### config.mk
export PLATFORM = asap7
export DESIGN_NAME = seven_segment_multidigit_counter_flat
export DESIGN_NICKNAME = d
export VERILOG_FILES = /design/src/rtl/seg7_pkg.sv /design/src/rtl/seven_segment_multidigit_counter_if.sv /design/src/rtl/bcd_digit_cell.sv /design/src/rtl/seven_segment_multidigit_counter.sv /design/src/flat_wrapper.sv
export SDC_FILE = /design/constraint.sdc
export NUM_CORES = 1
export LEC_CHECK = 0
export BUFFER_PORTS_ARGS = -buffer_cell BUFx4_ASAP7_75t_R
export CAP_MARGIN = 20
export CORE_ASPECT_RATIO = 1.5
export CORE_MARGIN = 0.5
export CORE_UTILIZATION = 55
export CORNER = BC
export DETAILED_ROUTE_END_ITERATION = 12
export PLACE_DENSITY_LB_ADDON = 0.3
export SKIP_CTS_REPAIR_TIMING = 1
export SLEW_MARGIN = 40
export SYNTH_ARGS = -nofsm -noshare
export SYNTH_HDL_FRONTEND = slang
export SYNTH_SLANG_ARGS = --single-unit
### constraint.sdc
# times in ps, capacitances in fF
create_clock -name clk -period 370 [get_ports clk]
set_input_delay 0 -clock clk [delete_from_list [all_inputs] [get_ports clk]]
set_output_delay 0 -clock clk [all_outputs]
set_load 10 [all_outputs]
### src/rtl/seg7_pkg.sv
// Shared seven-segment glyphs and digit helpers.
// Segment order is {g,f,e,d,c,b,a}, 1 = lit.
package seg7_pkg;

  localparam logic [6:0] SEG_0     = 7'b0111111;
  localparam logic [6:0] SEG_1     = 7'b0000110;
  localparam logic [6:0] SEG_2     = 7'b1011011;
  localparam logic [6:0] SEG_3     = 7'b1001111;
  localparam logic [6:0] SEG_4     = 7'b1100110;
  localparam logic [6:0] SEG_5     = 7'b1101101;
  localparam logic [6:0] SEG_6     = 7'b1111101;
  localparam logic [6:0] SEG_7     = 7'b0000111;
  localparam logic [6:0] SEG_8     = 7'b1111111;
  localparam logic [6:0] SEG_9     = 7'b1101111;
  localparam logic [6:0] SEG_A     = 7'b1110111;
  localparam logic [6:0] SEG_B     = 7'b1111100;
  localparam logic [6:0] SEG_C     = 7'b0111001;
  localparam logic [6:0] SEG_D     = 7'b1011110;
  localparam logic [6:0] SEG_E     = 7'b1111001;
  localparam logic [6:0] SEG_F     = 7'b1110001;
  localparam logic [6:0] SEG_BLANK = 7'b0000000;

  function automatic logic [6:0] seg7_decode(
    input logic [3:0] d
  );
    logic [6:0] s;
    s = SEG_BLANK;
    case (d)
      4'h0: s = SEG_0;
      4'h1: s = SEG_1;
      4'h2: s = SEG_2;
      4'h3: s = SEG_3;
      4'h4: s = SEG_4;
      4'h5: s = SEG_5;
      4'h6: s = SEG_6;
      4'h7: s = SEG_7;
      4'h8: s = SEG_8;
      4'h9: s = SEG_9;
      4'hA: s = SEG_A;
      4'hB: s = SEG_B;
      4'hC: s = SEG_C;
      4'hD: s = SEG_D;
      4'hE: s = SEG_E;
      4'hF: s = SEG_F;
    endcase
    return s;
  endfunction

  // Digits outside the radix load as the largest legal digit.
  function automatic logic [3:0] clamp_digit(
    input logic [3:0] d,
    input int         m
  );
    logic [3:0] r;
    r = d;
    if (int'(d) >= m) r = 4'(m - 1);
    return r;
  endfunction

endpackage

### src/rtl/seven_segment_multidigit_counter_if.sv
// Control and display bundle for one display bank.
// slave = counter side, master = board/controller side.
interface seven_segment_multidigit_counter_if #(
  parameter int NUM_DIGITS = 4
);

  logic                    en;
  logic                    up_dn;
  logic                    load;
  logic [4*NUM_DIGITS-1:0] load_val;
  logic [7:0]              tick_sel;
  logic [6:0]              seg_out;
  logic                    dp_out;
  logic [NUM_DIGITS-1:0]   dig_sel;
  logic [4*NUM_DIGITS-1:0] value;
  logic                    tick;
  logic                    wrap;

  modport master (
    output en,
    output up_dn,
    output load,
    output load_val,
    output tick_sel,
    input  seg_out,
    input  dp_out,
    input  dig_sel,
    input  value,
    input  tick,
    input  wrap
  );

  modport slave (
    input  en,
    input  up_dn,
    input  load,
    input  load_val,
    input  tick_sel,
    output seg_out,
    output dp_out,
    output dig_sel,
    output value,
    output tick,
    output wrap
  );

endinterface

### src/rtl/bcd_digit_cell.sv
// One radix-MODULUS counter digit.
// Carry ripples combinationally to the next cell.
module bcd_digit_cell
  import seg7_pkg::*;
#(
  parameter int MODULUS = 10
) (
  input  logic       clk,
  input  logic       reset,
  input  logic       load,
  input  logic [3:0] load_d,
  input  logic       step,
  input  logic       up_dn,
  input  logic       carry_in,
  output logic [3:0] q,
  output logic       carry_out
);

  localparam logic [3:0] TOP = 4'(MODULUS - 1);

  logic       at_end;
  logic [3:0] nxt;

  assign at_end    = up_dn ? (q == TOP) : (q == 4'd0);
  assign carry_out = carry_in & at_end;

  // Next digit in the current direction, rolling at the radix ends
  always_comb begin
    nxt = q;
    if (up_dn) begin
      nxt = at_end ? 4'd0 : q + 4'd1;
    end else begin
      nxt = at_end ? TOP : q - 4'd1;
    end
  end

  // Digit register: load beats a step
  always_ff @(posedge clk) begin
    if (reset) begin
      q <= 4'd0;
    end else if (load) begin
      q <= clamp_digit(load_d, MODULUS);
    end else if (step && carry_in) begin
      q <= nxt;
    end
  end

endmodule

### src/rtl/seven_segment_multidigit_counter.sv
// Multi-digit up/down counter with scanned seven-segment drive.
// Holds prescaler, digit chain, scan and output registers.
module seven_segment_multidigit_counter
  import seg7_pkg::*;
#(
  parameter int NUM_DIGITS   = 4,
  parameter int TICK_COUNT   = 10_000_000,
  parameter int TICK_W       = 24,
  parameter int SCAN_COUNT   = 10_000,
  parameter int SCAN_W       = 14,
  parameter int MODULUS      = 10,
  parameter int COMMON_ANODE = 0
) (
  input logic clk,
  input logic reset,
  seven_segment_multidigit_counter_if.slave bus
);

  localparam int IDX_W = (NUM_DIGITS > 1) ?
                         $clog2(NUM_DIGITS) : 1;
  localparam logic [TICK_W-1:0] TICK_TERM =
    TICK_W'(TICK_COUNT);
  localparam logic [SCAN_W-1:0] SCAN_TERM =
    SCAN_W'(SCAN_COUNT - 1);
  localparam logic [IDX_W-1:0] IDX_LAST =
    IDX_W'(NUM_DIGITS - 1);
  localparam logic POL = (COMMON_ANODE != 0);

  logic [TICK_W-1:0]       pre;
  logic [TICK_W-1:0]       cmp;
  logic                    tick_q;
  logic                    wrap_q;
  logic                    step;
  logic [SCAN_W-1:0]       scan_cnt;
  logic [IDX_W-1:0]        scan_idx;
  logic [6:0]              seg_q;
  logic [NUM_DIGITS:0]     carry;
  logic [3:0]              digs [NUM_DIGITS];
  logic [4*NUM_DIGITS-1:0] val;

  // A non-zero tick_sel selects a coarse 1024-clock-granular rate
  assign cmp = (bus.tick_sel == 8'd0) ?
               TICK_TERM :
               TICK_W'({bus.tick_sel, 10'b0});

  // A load on a tick cycle swallows that tick
  assign step     = tick_q & ~bus.load;
  assign carry[0] = 1'b1;

  for (genvar i = 0; i < NUM_DIGITS; i++) begin : g_dig
    bcd_digit_cell #(
      .MODULUS(MODULUS)
    ) u_cell (
      .clk       (clk),
      .reset     (reset),
      .load      (bus.load),
      .load_d    (bus.load_val[4*i +: 4]),
      .step      (step),
      .up_dn     (bus.up_dn),
      .carry_in  (carry[i]),
      .q         (digs[i]),
      .carry_out (carry[i+1])
    );
    assign val[4*i +: 4] = digs[i];
  end

  // Prescaler: counts to compare, then one-cycle tick
  always_ff @(posedge clk) begin
    if (reset) begin
      pre    <= '0;
      tick_q <= 1'b0;
    end else if (bus.load) begin
      pre    <= '0;
      tick_q <= 1'b0;
    end else if (bus.en) begin
      if (pre == cmp) begin
        pre    <= '0;
        tick_q <= 1'b1;
      end else begin
        pre    <= pre + TICK_W'(1);
        tick_q <= 1'b0;
      end
    end else begin
      tick_q <= 1'b0;
    end
  end

  // Wrap fires with the step that carries out of the top digit
  always_ff @(posedge clk) begin
    if (reset) begin
      wrap_q <= 1'b0;
    end else begin
      wrap_q <= step & carry[NUM_DIGITS];
    end
  end

  // Free-running digit scan
  always_ff @(posedge clk) begin
    if (reset) begin
      scan_cnt <= '0;
      scan_idx <= '0;
    end else if (scan_cnt == SCAN_TERM) begin
      scan_cnt <= '0;
      scan_idx <= (scan_idx == IDX_LAST) ?
                  '0 : scan_idx + IDX_W'(1);
    end else begin
      scan_cnt <= scan_cnt + SCAN_W'(1);
    end
  end

  // Segment register, polarity folded in here
  always_ff @(posedge clk) begin
    if (reset) begin
      seg_q <= SEG_BLANK ^ {7{POL}};
    end else begin
      seg_q <= seg7_decode(digs[scan_idx]) ^ {7{POL}};
    end
  end

  assign bus.seg_out = seg_q;
  assign bus.dig_sel = (NUM_DIGITS'(1) << scan_idx) ^
                       {NUM_DIGITS{POL}};
  assign bus.dp_out  = ((scan_idx == '0) & ~bus.en) ^ POL;
  assign bus.value   = val;
  assign bus.tick    = tick_q;
  assign bus.wrap    = wrap_q;

endmodule

### src/flat_wrapper.sv
// flat-port wrapper written by rule: the top's interface ports become plain ports
module seven_segment_multidigit_counter_flat import seg7_pkg::*;
#(
  parameter int NUM_DIGITS   = 4,
  parameter int TICK_COUNT   = 10_000_000,
  parameter int TICK_W       = 24,
  parameter int SCAN_COUNT   = 10_000,
  parameter int SCAN_W       = 14,
  parameter int MODULUS      = 10,
  parameter int COMMON_ANODE = 0
)
  (clk, reset, bus_en, bus_up_dn, bus_load, bus_load_val, bus_tick_sel, bus_seg_out, bus_dp_out, bus_dig_sel, bus_value, bus_tick, bus_wrap);
  seven_segment_multidigit_counter_if #(.NUM_DIGITS(NUM_DIGITS)) bus_i ();
  input logic clk;
  input logic reset;
  input wire logic [$bits(bus_i.en)-1:0] bus_en;
  input wire logic [$bits(bus_i.up_dn)-1:0] bus_up_dn;
  input wire logic [$bits(bus_i.load)-1:0] bus_load;
  input wire logic [$bits(bus_i.load_val)-1:0] bus_load_val;
  input wire logic [$bits(bus_i.tick_sel)-1:0] bus_tick_sel;
  output wire logic [$bits(bus_i.seg_out)-1:0] bus_seg_out;
  output wire logic [$bits(bus_i.dp_out)-1:0] bus_dp_out;
  output wire logic [$bits(bus_i.dig_sel)-1:0] bus_dig_sel;
  output wire logic [$bits(bus_i.value)-1:0] bus_value;
  output wire logic [$bits(bus_i.tick)-1:0] bus_tick;
  output wire logic [$bits(bus_i.wrap)-1:0] bus_wrap;
  assign bus_i.en = bus_en;
  assign bus_i.up_dn = bus_up_dn;
  assign bus_i.load = bus_load;
  assign bus_i.load_val = bus_load_val;
  assign bus_i.tick_sel = bus_tick_sel;
  assign bus_seg_out = bus_i.seg_out;
  assign bus_dp_out = bus_i.dp_out;
  assign bus_dig_sel = bus_i.dig_sel;
  assign bus_value = bus_i.value;
  assign bus_tick = bus_i.tick;
  assign bus_wrap = bus_i.wrap;
  seven_segment_multidigit_counter #(.NUM_DIGITS(NUM_DIGITS), .TICK_COUNT(TICK_COUNT), .TICK_W(TICK_W), .SCAN_COUNT(SCAN_COUNT), .SCAN_W(SCAN_W), .MODULUS(MODULUS), .COMMON_ANODE(COMMON_ANODE)) u_core (.clk(clk), .reset(reset), .bus(bus_i));
endmodule
==> results.toml, run 1 <==
[flow_run]
maxCapViolCount = 0

[sta]
max_freq_mhz = 3929
fin_crit_ps = 254.6
slew_viol_final = 0
hold_viol = 0
setup-tns-final_ps = 0
worstMarginPinSlew_ps = 120.8
finalClockSkew_ps = 3.451
rsz0062_at_grt = "no"
relSlewSlack_pct = 62.24
finalCritPeriodShare_pct = 68.80
finalSetupViolCount = 0

[grt]
grt_use_total_pct = 10.87
grt_max_degree = 24
grt_overflow = 0
grt_pass1_vias = 4231
grt_pass1_wl_um = 1847

[detailed_routing]
via_per_inst = 6.886
drc = 0
vias = 4531
m4_length_um = 91
wl_um = 1156
wl_m3_um = 652
drt_iter0_drc = 94
postRouteAntennaNets = 0
wl_m2_um = 381
dr.pass1.iters = 4
post_drt_wl_per_cell_um = 1.757

[power_and_ir_drop]
internal_power_mw = 0.5097
vdd_drop_max_mv = 2.888
switching_share_pct = 27.92
pwr-share-seq_pct = 41.1
pwr_density_cell_nw_per_um2 = 9964
power_frac_comb_pct = 24.2
power_leakage_nw = 45.72
fin_total_pwr_mw = 0.7072
clkPwrFrac_pct = 34.7
switchingPower_mw = 0.1974

[synthesis]
synthFlopType = "DFFHQNx1"
syn_area_um2 = 60.26
ys_top_cells_by_area = "DFFHQNx1 31%, OR3x1 5.4%, NAND2x1 5.1%"
yosys.area.top_type_share_pct = 31.45
synth-seq-cells = 65
yosysMostFrequentCell = "DFFHQNx1"
synth_cells = 492
synthTopCellsByCount = "65 x DFFHQNx1, 43 x INVx1, 37 x OR3x1"
synth_area_per_cell_um2 = 0.1225
synthArstFlopShare_pct = 0
synth.largest_area_cell = "DFFHQNx1"
syn_nets = 521
ys_types = 37
seq_area_frac_synth_pct = 31.45
yosysWarnings = 1

[clock_tree]
root_buffer = "BUFx4"
htreeDepth = 3
cts_tree = "built"
insertion_delay_ps = 46
cts_buffer_depth = 2
cts_buffers = 9
clkSinkCount = 65
path_clk_slew_ps = 16

[place]
post-place-cells = 614
placed_area_um2 = 66.66
dpl.hpwl_um = 843.6
numPortBuffers = 58
place_congestion = 0.5341

[run_status]
status = "complete, no violations"

[finish]
area_delta_synth_final_pct = 17.78
insertedDiodeCount = 0
finalNetCount = 590
final_area_um2 = 70.98
fin_util_pct = 65.97
stdcell_count = 658
drive_above_1_share_pct = 39.18

[floorplanning]
die_h_um = 13.82
rows = 47
die_w_um = 9.546
dieArea_um2 = 131.9
initial_utilization_pct = 56.01
core_um2 = 107.6
ioPinCount = 59

[worst_setup_path]
endpoint_kind = "flip-flop"
path_class = "reg -> reg"
start_kind = "flip-flop"
worst-path-max-fanout = 11
arrival_ps = 294
required_ps = 409

[min_path]
min_path_type = "in -> reg"
## routing by layer
layer	up-vias	track usage (%)	part of all wire (%)
M7	-	0	0
M6	0	0	0
M5	0	3.344	2.7
M4	39	2.348	7.9
M3	235	24.94	56
M2	2405	21.33	33
M1	1852	-	-
## final timing paths
path | from | to | slack (ps) | cells after the start
min reg2reg | u_core.scan_cnt[3] | u_core.scan_cnt[3] | 46 | 2
min | bus_load_val[11] | u_core.g_dig[2].u_cell.q[3] | 2 | 5
max reg2reg | u_core.pre[3] | u_core.pre[18] | 115 | 6
max | u_core.pre[3] | u_core.pre[18] | 115 | 6
## sequential cells by signal, summed over array words and instances (netlist names)
register               count
u_core.bus.wrap            1
u_core.pre                24
u_core.scan_idx            2
u_core.bus.seg_out         7
u_core.scan_cnt           14
u_core.bus.tick            1
u_core.g_dig.u_cell.q     16
## per-stage QoR
| stage | worst slack, ps | hold WS (ps) |
|---|---|---|
| global placement | 114.5 | 22.08 |
| floorplan | 122.9 | 2.965 |
| global route | 110.8 | 1.571 |
| finish | 115.5 | 2.286 |
| detailed placement | 113.1 | 22.32 |
| CTS | 116.9 | -27.42 |
## area by class of cell
cell class	count	area, µm²
Tap cell	94	2.741
Sequential cell	65	18.95
Fill cell	569	36.61
Timing Repair Buffer	88	8.106
Inverter	44	1.939
Clock buffer	14	2.129
Multi-Input combinational cell	353	37.11
## power groups by stage
| stage | combinational (mW) | clock [mW] | sequential, mW |
|---|---|---|---|
| floorplan | 0.139 | 0 | 0.291 |
| global placement | 0.162 | 0 | 0.299 |
| detailed placement | 0.163 | 0 | 0.300 |
| CTS | 0.163 | 0.246 | 0.291 |
| global route | 0.177 | 0.255 | 0.291 |
| finish | 0.171 | 0.245 | 0.291 |
## cell families (layout without fill, tap and decap cells)
group	after synthesis	after routing	share of synthesized area, %
xor gates and xnor gates	31	31	8.251
buffers and inverters	74	146	6.968
DFF	65	65	31.45
and+or+nand+nor	215	215	32.98
AOI/OAI and AO/OA	106	106	20.13
adders and majority gates	1	1	0.2178
## cell usage in the layout, fill, tap and decap left out, drive strengths merged, types with 2 or more instances in the layout
cell,instances
AND5,2
AO21,23
NOR2,26
OR2,15
DFFHQN,65
OR3,41
XNOR2,15
AOI211,3
BUF,102
AO221,4
NAND2,35
INV,44
AOI21,13
OAI21,15
AND2,27
OA211,19
XOR2,16
OA22,2
AND4,9
OA21,15
AOI221,2
AO32,8
AND3,34
OR4,23
## critical path, cell delays in order (launching register included)
cell and delay, ps:
DFFHQNx1 48, OR4x1 29, OR4x2 42, OR4x2 50
OR3x4 38, XOR2x2 24, AND2x2 14
Power figures use the tool's default switching activity.
==> inputs of run 2 (changes only) <==
- CORE_UTILIZATION: 55 -> 53
- clock period: 370 -> 222 ps (I/O delays scaled with it)
==> results.toml, run 2 (synthesis gave the netlist of run 1 again) <==
[run_status]
status = "finished with violations"
violations = "negative setup slack"

[floorplanning]
die_w_um = 9.706
die_h_um = 14.06
initial_utilization_pct = 53.82
core_um2 = 112.0
rows = 48
dieArea_um2 = 136.5
ioPinCount = 59

[clock_tree]
cts_buffer_depth = 2
clkSinkCount = 65
cts_buffers = 9
htreeDepth = 3
insertion_delay_ps = 47
root_buffer = "BUFx4"
path_clk_slew_ps = 17
cts_tree = "built"

[finish]
drive_above_1_share_pct = 46.45
fin_util_pct = 67.75
finalNetCount = 644
insertedDiodeCount = 0
top_regs = "u_core.pre (24), u_core.g_dig.u_cell.q (16), u_core.scan_cnt (14)"
area_delta_synth_final_pct = 25.89
largest_register = "u_core.pre"
final_cell_mix = "67 x BUFx4, 63 x DFFHQNx1, 49 x BUFx3"
final_common_cell = "BUFx4"
fillers = 594
largest_register_ffs = 24

[sta]
finalClockSkew_ps = 3.135
timing.hold.ws_ps = 0.07289
finalCritPeriodShare_pct = 101.2
setup_slack_ps = -2.734
max_freq_mhz = 4450
rsz0062_at_grt = "yes"
slew_viol_final = 0
worstMarginPinSlew_ps = 116.1
hold_viol = 0
relSlewSlack_pct = 63.71
fin_crit_ps = 224.7
finalSetupViolCount = 3

[power_and_ir_drop]
fin_total_pwr_mw = 1.170
pwr_density_cell_nw_per_um2 = 15430
vdd_drop_max_mv = 4.909
power_leakage_nw = 52.49

[flow_run]
maxCapViolCount = 0

[place]
place_congestion = 0.5527
numPortBuffers = 58
dpl.hpwl_um = 933.6

[grt]
grt_pass1_vias = 4491
grt_pass1_wl_um = 1939
grt_use_total_pct = 10.90
grt_overflow = 0
grt_max_degree = 24

[worst_setup_path]
endpoint_kind = "flip-flop"
start_kind = "flip-flop"
worst-path-max-fanout = 4
r2r_slack_ps = -3
path_class = "reg -> reg"
required_ps = 261
arrival_ps = 264

[detailed_routing]
wl_m2_um = 395
post_drt_wl_per_cell_um = 1.687
vias = 4790
via_per_inst = 6.690
dr.pass1.iters = 4
drt_iter0_drc = 66
postRouteAntennaNets = 0
wl_m3_um = 704
m4_length_um = 79
drc = 0
wl_um = 1208

[min_path]
min_path_type = "in -> reg"
[run 2: cell types whose count changed in the layout (fill, tap and decap cells not counted), moves of 3 or more]
cell	delta
BUFx3	+49
INVx1	-9
INVx2	+9
BUFx2	+3
INVx3	+3
[run 2: area by class of cell]
class / instances / area, µm² / share of cell area, %
clock buffer: 13 / 1.779 / 2.345
clock inverter: 3 / 0.2187 / 0.2883
inverter: 44 / 2.070 / 2.729
multi-input combinational: 353 / 37.11 / 48.91
sequential: 65 / 18.98 / 25.02
tap: 96 / 2.799 / 3.690
timing repair buffer: 142 / 12.90 / 17.01
[run 2: per-stage QoR]
| stage | instances | setup WS (ps) | instance area, µm² | TNS, ps |
|---|---|---|---|---|
| after floorplan | 492 | -23.72 | 60.42 | -48.14 |
| after global placement | 664 | -8.802 | 71.19 | -25.91 |
| after detailed placement | 664 | -9.996 | 71.19 | -35.93 |
| after CTS | 680 | -6.393 | 73.19 | -16.95 |
| after global routing | 716 | -6.228 | 75.86 | -17.98 |
| final | 716 | -2.734 | 75.86 | -4.996 |
[run 2: layer usage]
layer / track usage (%) / vias up / part of all wire [%]
M7: 0 / - / 0
M4: 2.421 / 38 / 6.5
M3: 26.23 / 227 / 58
M6: 0 / 0 / 0
M5: 3.457 / 0 / 2.4
M1: - / 1962 / -
M2: 19.91 / 2563 / 33
[run 2: final timing paths]
check / startpoint / end / cells past startpoint
worst max register to register: u_core.pre[3] / u_core.pre[18] / 6
worst min register to register: u_core.scan_cnt[3] / u_core.scan_cnt[3] / 2
worst min-delay path: bus_load / u_core.g_dig[1].u_cell.q[2] / 3
worst max-delay path: u_core.pre[3] / u_core.pre[18] / 6
[run 2: power breakdown]
part | leakage (nW) | switching (mW) | internal, mW
clock | 1.65 | 0.172 | 0.210
sequential | 10.7 | 0.0169 | 0.459
combinational | 40.2 | 0.161 | 0.152
total | 52.5 | 0.350 | 0.820
[run 2: critical path: stages (launching register included)]
cell and delay, ps:
DFFHQNx1 45, OR4x1 27, OR4x2 36, OR4x2 37
OR3x4 34, XOR2x2 24, AND2x2 14
==> inputs of run 3 (changes only) <==
- HOLD_SLACK_MARGIN: default -> 3.0
- MAX_ROUTING_LAYER: default -> M5
==> results.toml, run 3 (synthesis gave the netlist of run 1 again) <==
[power_and_ir_drop]
pwr-share-seq_pct = 39.2
power_frac_comb_pct = 26.3
pwr_density_cell_nw_per_um2 = 15770
internal_power_mw = 0.8475
power_leakage_nw = 53.51
switchingPower_mw = 0.3658
switching_share_pct = 30.15
clkPwrFrac_pct = 34.5
vdd_drop_max_mv = 4.311

[floorplanning]
rows = 48
die_h_um = 14.06
initial_utilization_pct = 53.82
ioPinCount = 59
core_um2 = 112.0
die_w_um = 9.706
dieArea_um2 = 136.5

[worst_setup_path]
start_kind = "flip-flop"
reg2reg_from = "u_core.pre[5]"
path_class = "reg -> reg"
r2r_end = "u_core.pre[18]"
critPathMaxStageDelay_ps = 45
worst_path_most_repeated_cell = "OR4x2"
worst-path-max-fanout = 4
cp-startpoint = "u_core.pre[5]"
required_ps = 264
path_cells = "OR4x1, OR4x2, OR4x2, OR3x4, XOR2x2, AND2x2"
arrival_ps = 265
endpoint_kind = "flip-flop"
crit_slowest_cell = "DFFHQNx1"
r2r_slack_ps = -0.8
rr_worst_depth = 6

[detailed_routing]
postRouteAntennaNets = 0
wl_m3_um = 725
drc = 0
wl_um = 1253
m4_length_um = 78
vias = 4906
dr.pass1.iters = 4
post_drt_wl_per_cell_um = 1.724
wl_m2_um = 419
via_per_inst = 6.748
drt_iter0_drc = 84

[sta]
rsz0062_at_grt = "yes"
finalCritPeriodShare_pct = 100.4
finalSetupViolCount = 1
fin_crit_ps = 222.8
timing.hold.ws_ps = 6.399
finalClockSkew_ps = 3.430
worstMarginPinSlew_ps = 119.4
relSlewSlack_pct = 62.68
hold_viol = 0
max_freq_mhz = 4488
setup-tns-final_ps = -0.8282
slew_viol_final = 0
setup_slack_ps = -0.8282

[grt]
grt_max_degree = 24
grt_use_total_pct = 14.20
grt_pass1_vias = 4547
grt_pass1_wl_um = 1957
grt_overflow = 0

[finish]
insertedDiodeCount = 0
final_common_cell = "BUFx4"
finalNetCount = 655
fin_util_pct = 68.71
top_regs = "u_core.pre (24), u_core.g_dig.u_cell.q (16), u_core.scan_cnt (14)"
area_delta_synth_final_pct = 27.68
largest_register = "u_core.pre"
fillers = 576
final_cell_mix = "67 x BUFx4, 63 x DFFHQNx1, 50 x BUFx3"
stdcell_count = 727
largest_register_ffs = 24
drive_above_1_share_pct = 47.39

[clock_tree]
path_clk_slew_ps = 18
insertion_delay_ps = 48
cts_tree = "built"
root_buffer = "BUFx4"
cts_buffer_depth = 2
clkSinkCount = 65
htreeDepth = 3
cts_buffers = 9

[min_path]
hold_end = "u_core.bus.tick"
hp-start = "bus_tick_sel[0]"
min_path_type = "in -> reg"
whs_path_depth = 5

[place]
dp_slack_ps = -10.42
dpl.hpwl_um = 935.2
post-place-cells = 664
numPortBuffers = 58
place_congestion = 0.5898

[run_status]
violations = "negative setup slack"
status = "finished with violations"

[flow_run]
maxCapViolCount = 0
[run 3: cell types whose count changed in the layout (fill, tap and decap cells not counted)]
cell,previous run,this run
BUFx24,1,2
INVx3,3,2
BUFx12,1,0
BUFx3,49,50
BUFx2,34,43
INVx5,0,2
[run 3: per-layer routing]
metal	GRT usage [%]	share of wire, %	up-vias
M1	-	-	1984
M2	20.66	33	2646
M3	25.91	58	237
M4	2.566	6.2	39
M5	3.212	2.4	0
M6	-	0	0
M7	-	0	-
[run 3: worst max path at each step]
stage,endpoint,slack [ps],cells after the start
6_report,u_core.pre[18],-0.8,6
4_1_cts,u_core.pre[18],-7,6
5_1_grt,u_core.pre[18],-5,6
3_5_place_dp,u_core.pre[18],-10,6
2_1_floorplan,u_core.pre[23],-24,7
3_3_place_gp,u_core.pre[18],-9,6
[run 3: power groups by stage]
stage          clock network (mW)  registers, mW  logic, mW
2_1_floorplan                   0          0.486      0.233
3_3_place_gp                    0          0.491      0.295
3_5_place_dp                    0          0.492      0.297
4_1_cts                     0.420          0.476      0.298
5_1_grt                     0.436          0.476      0.328
6_report                    0.419          0.475      0.319
[run 3: layout make-up]
cell class	instances	area, µm²	area share, %
Multi-Input combinational cell	353	37.11	48.23
Clock buffer	12	1.866	2.426
Clock inverter	4	0.3499	0.4548
Inverter	44	2.070	2.691
Sequential cell	65	18.98	24.67
Tap cell	96	2.799	3.638
Timing Repair Buffer	153	13.76	17.89
[run 3: metrics by stage]
step	power [mW]	area, µm²
6_report	1.213	76.94
5_1_grt	1.240	76.94
4_1_cts	1.194	73.41
3_5_place_dp	0.7889	71.19
3_3_place_gp	0.7859	71.19
2_1_floorplan	0.7183	60.42
[run 3: critical path: cells and delay by family (launching register included)]
family	cells	cell delay, ps
xor gates and xnor gates	1	24
DFF	1	45
and+or+nand+nor	5	148
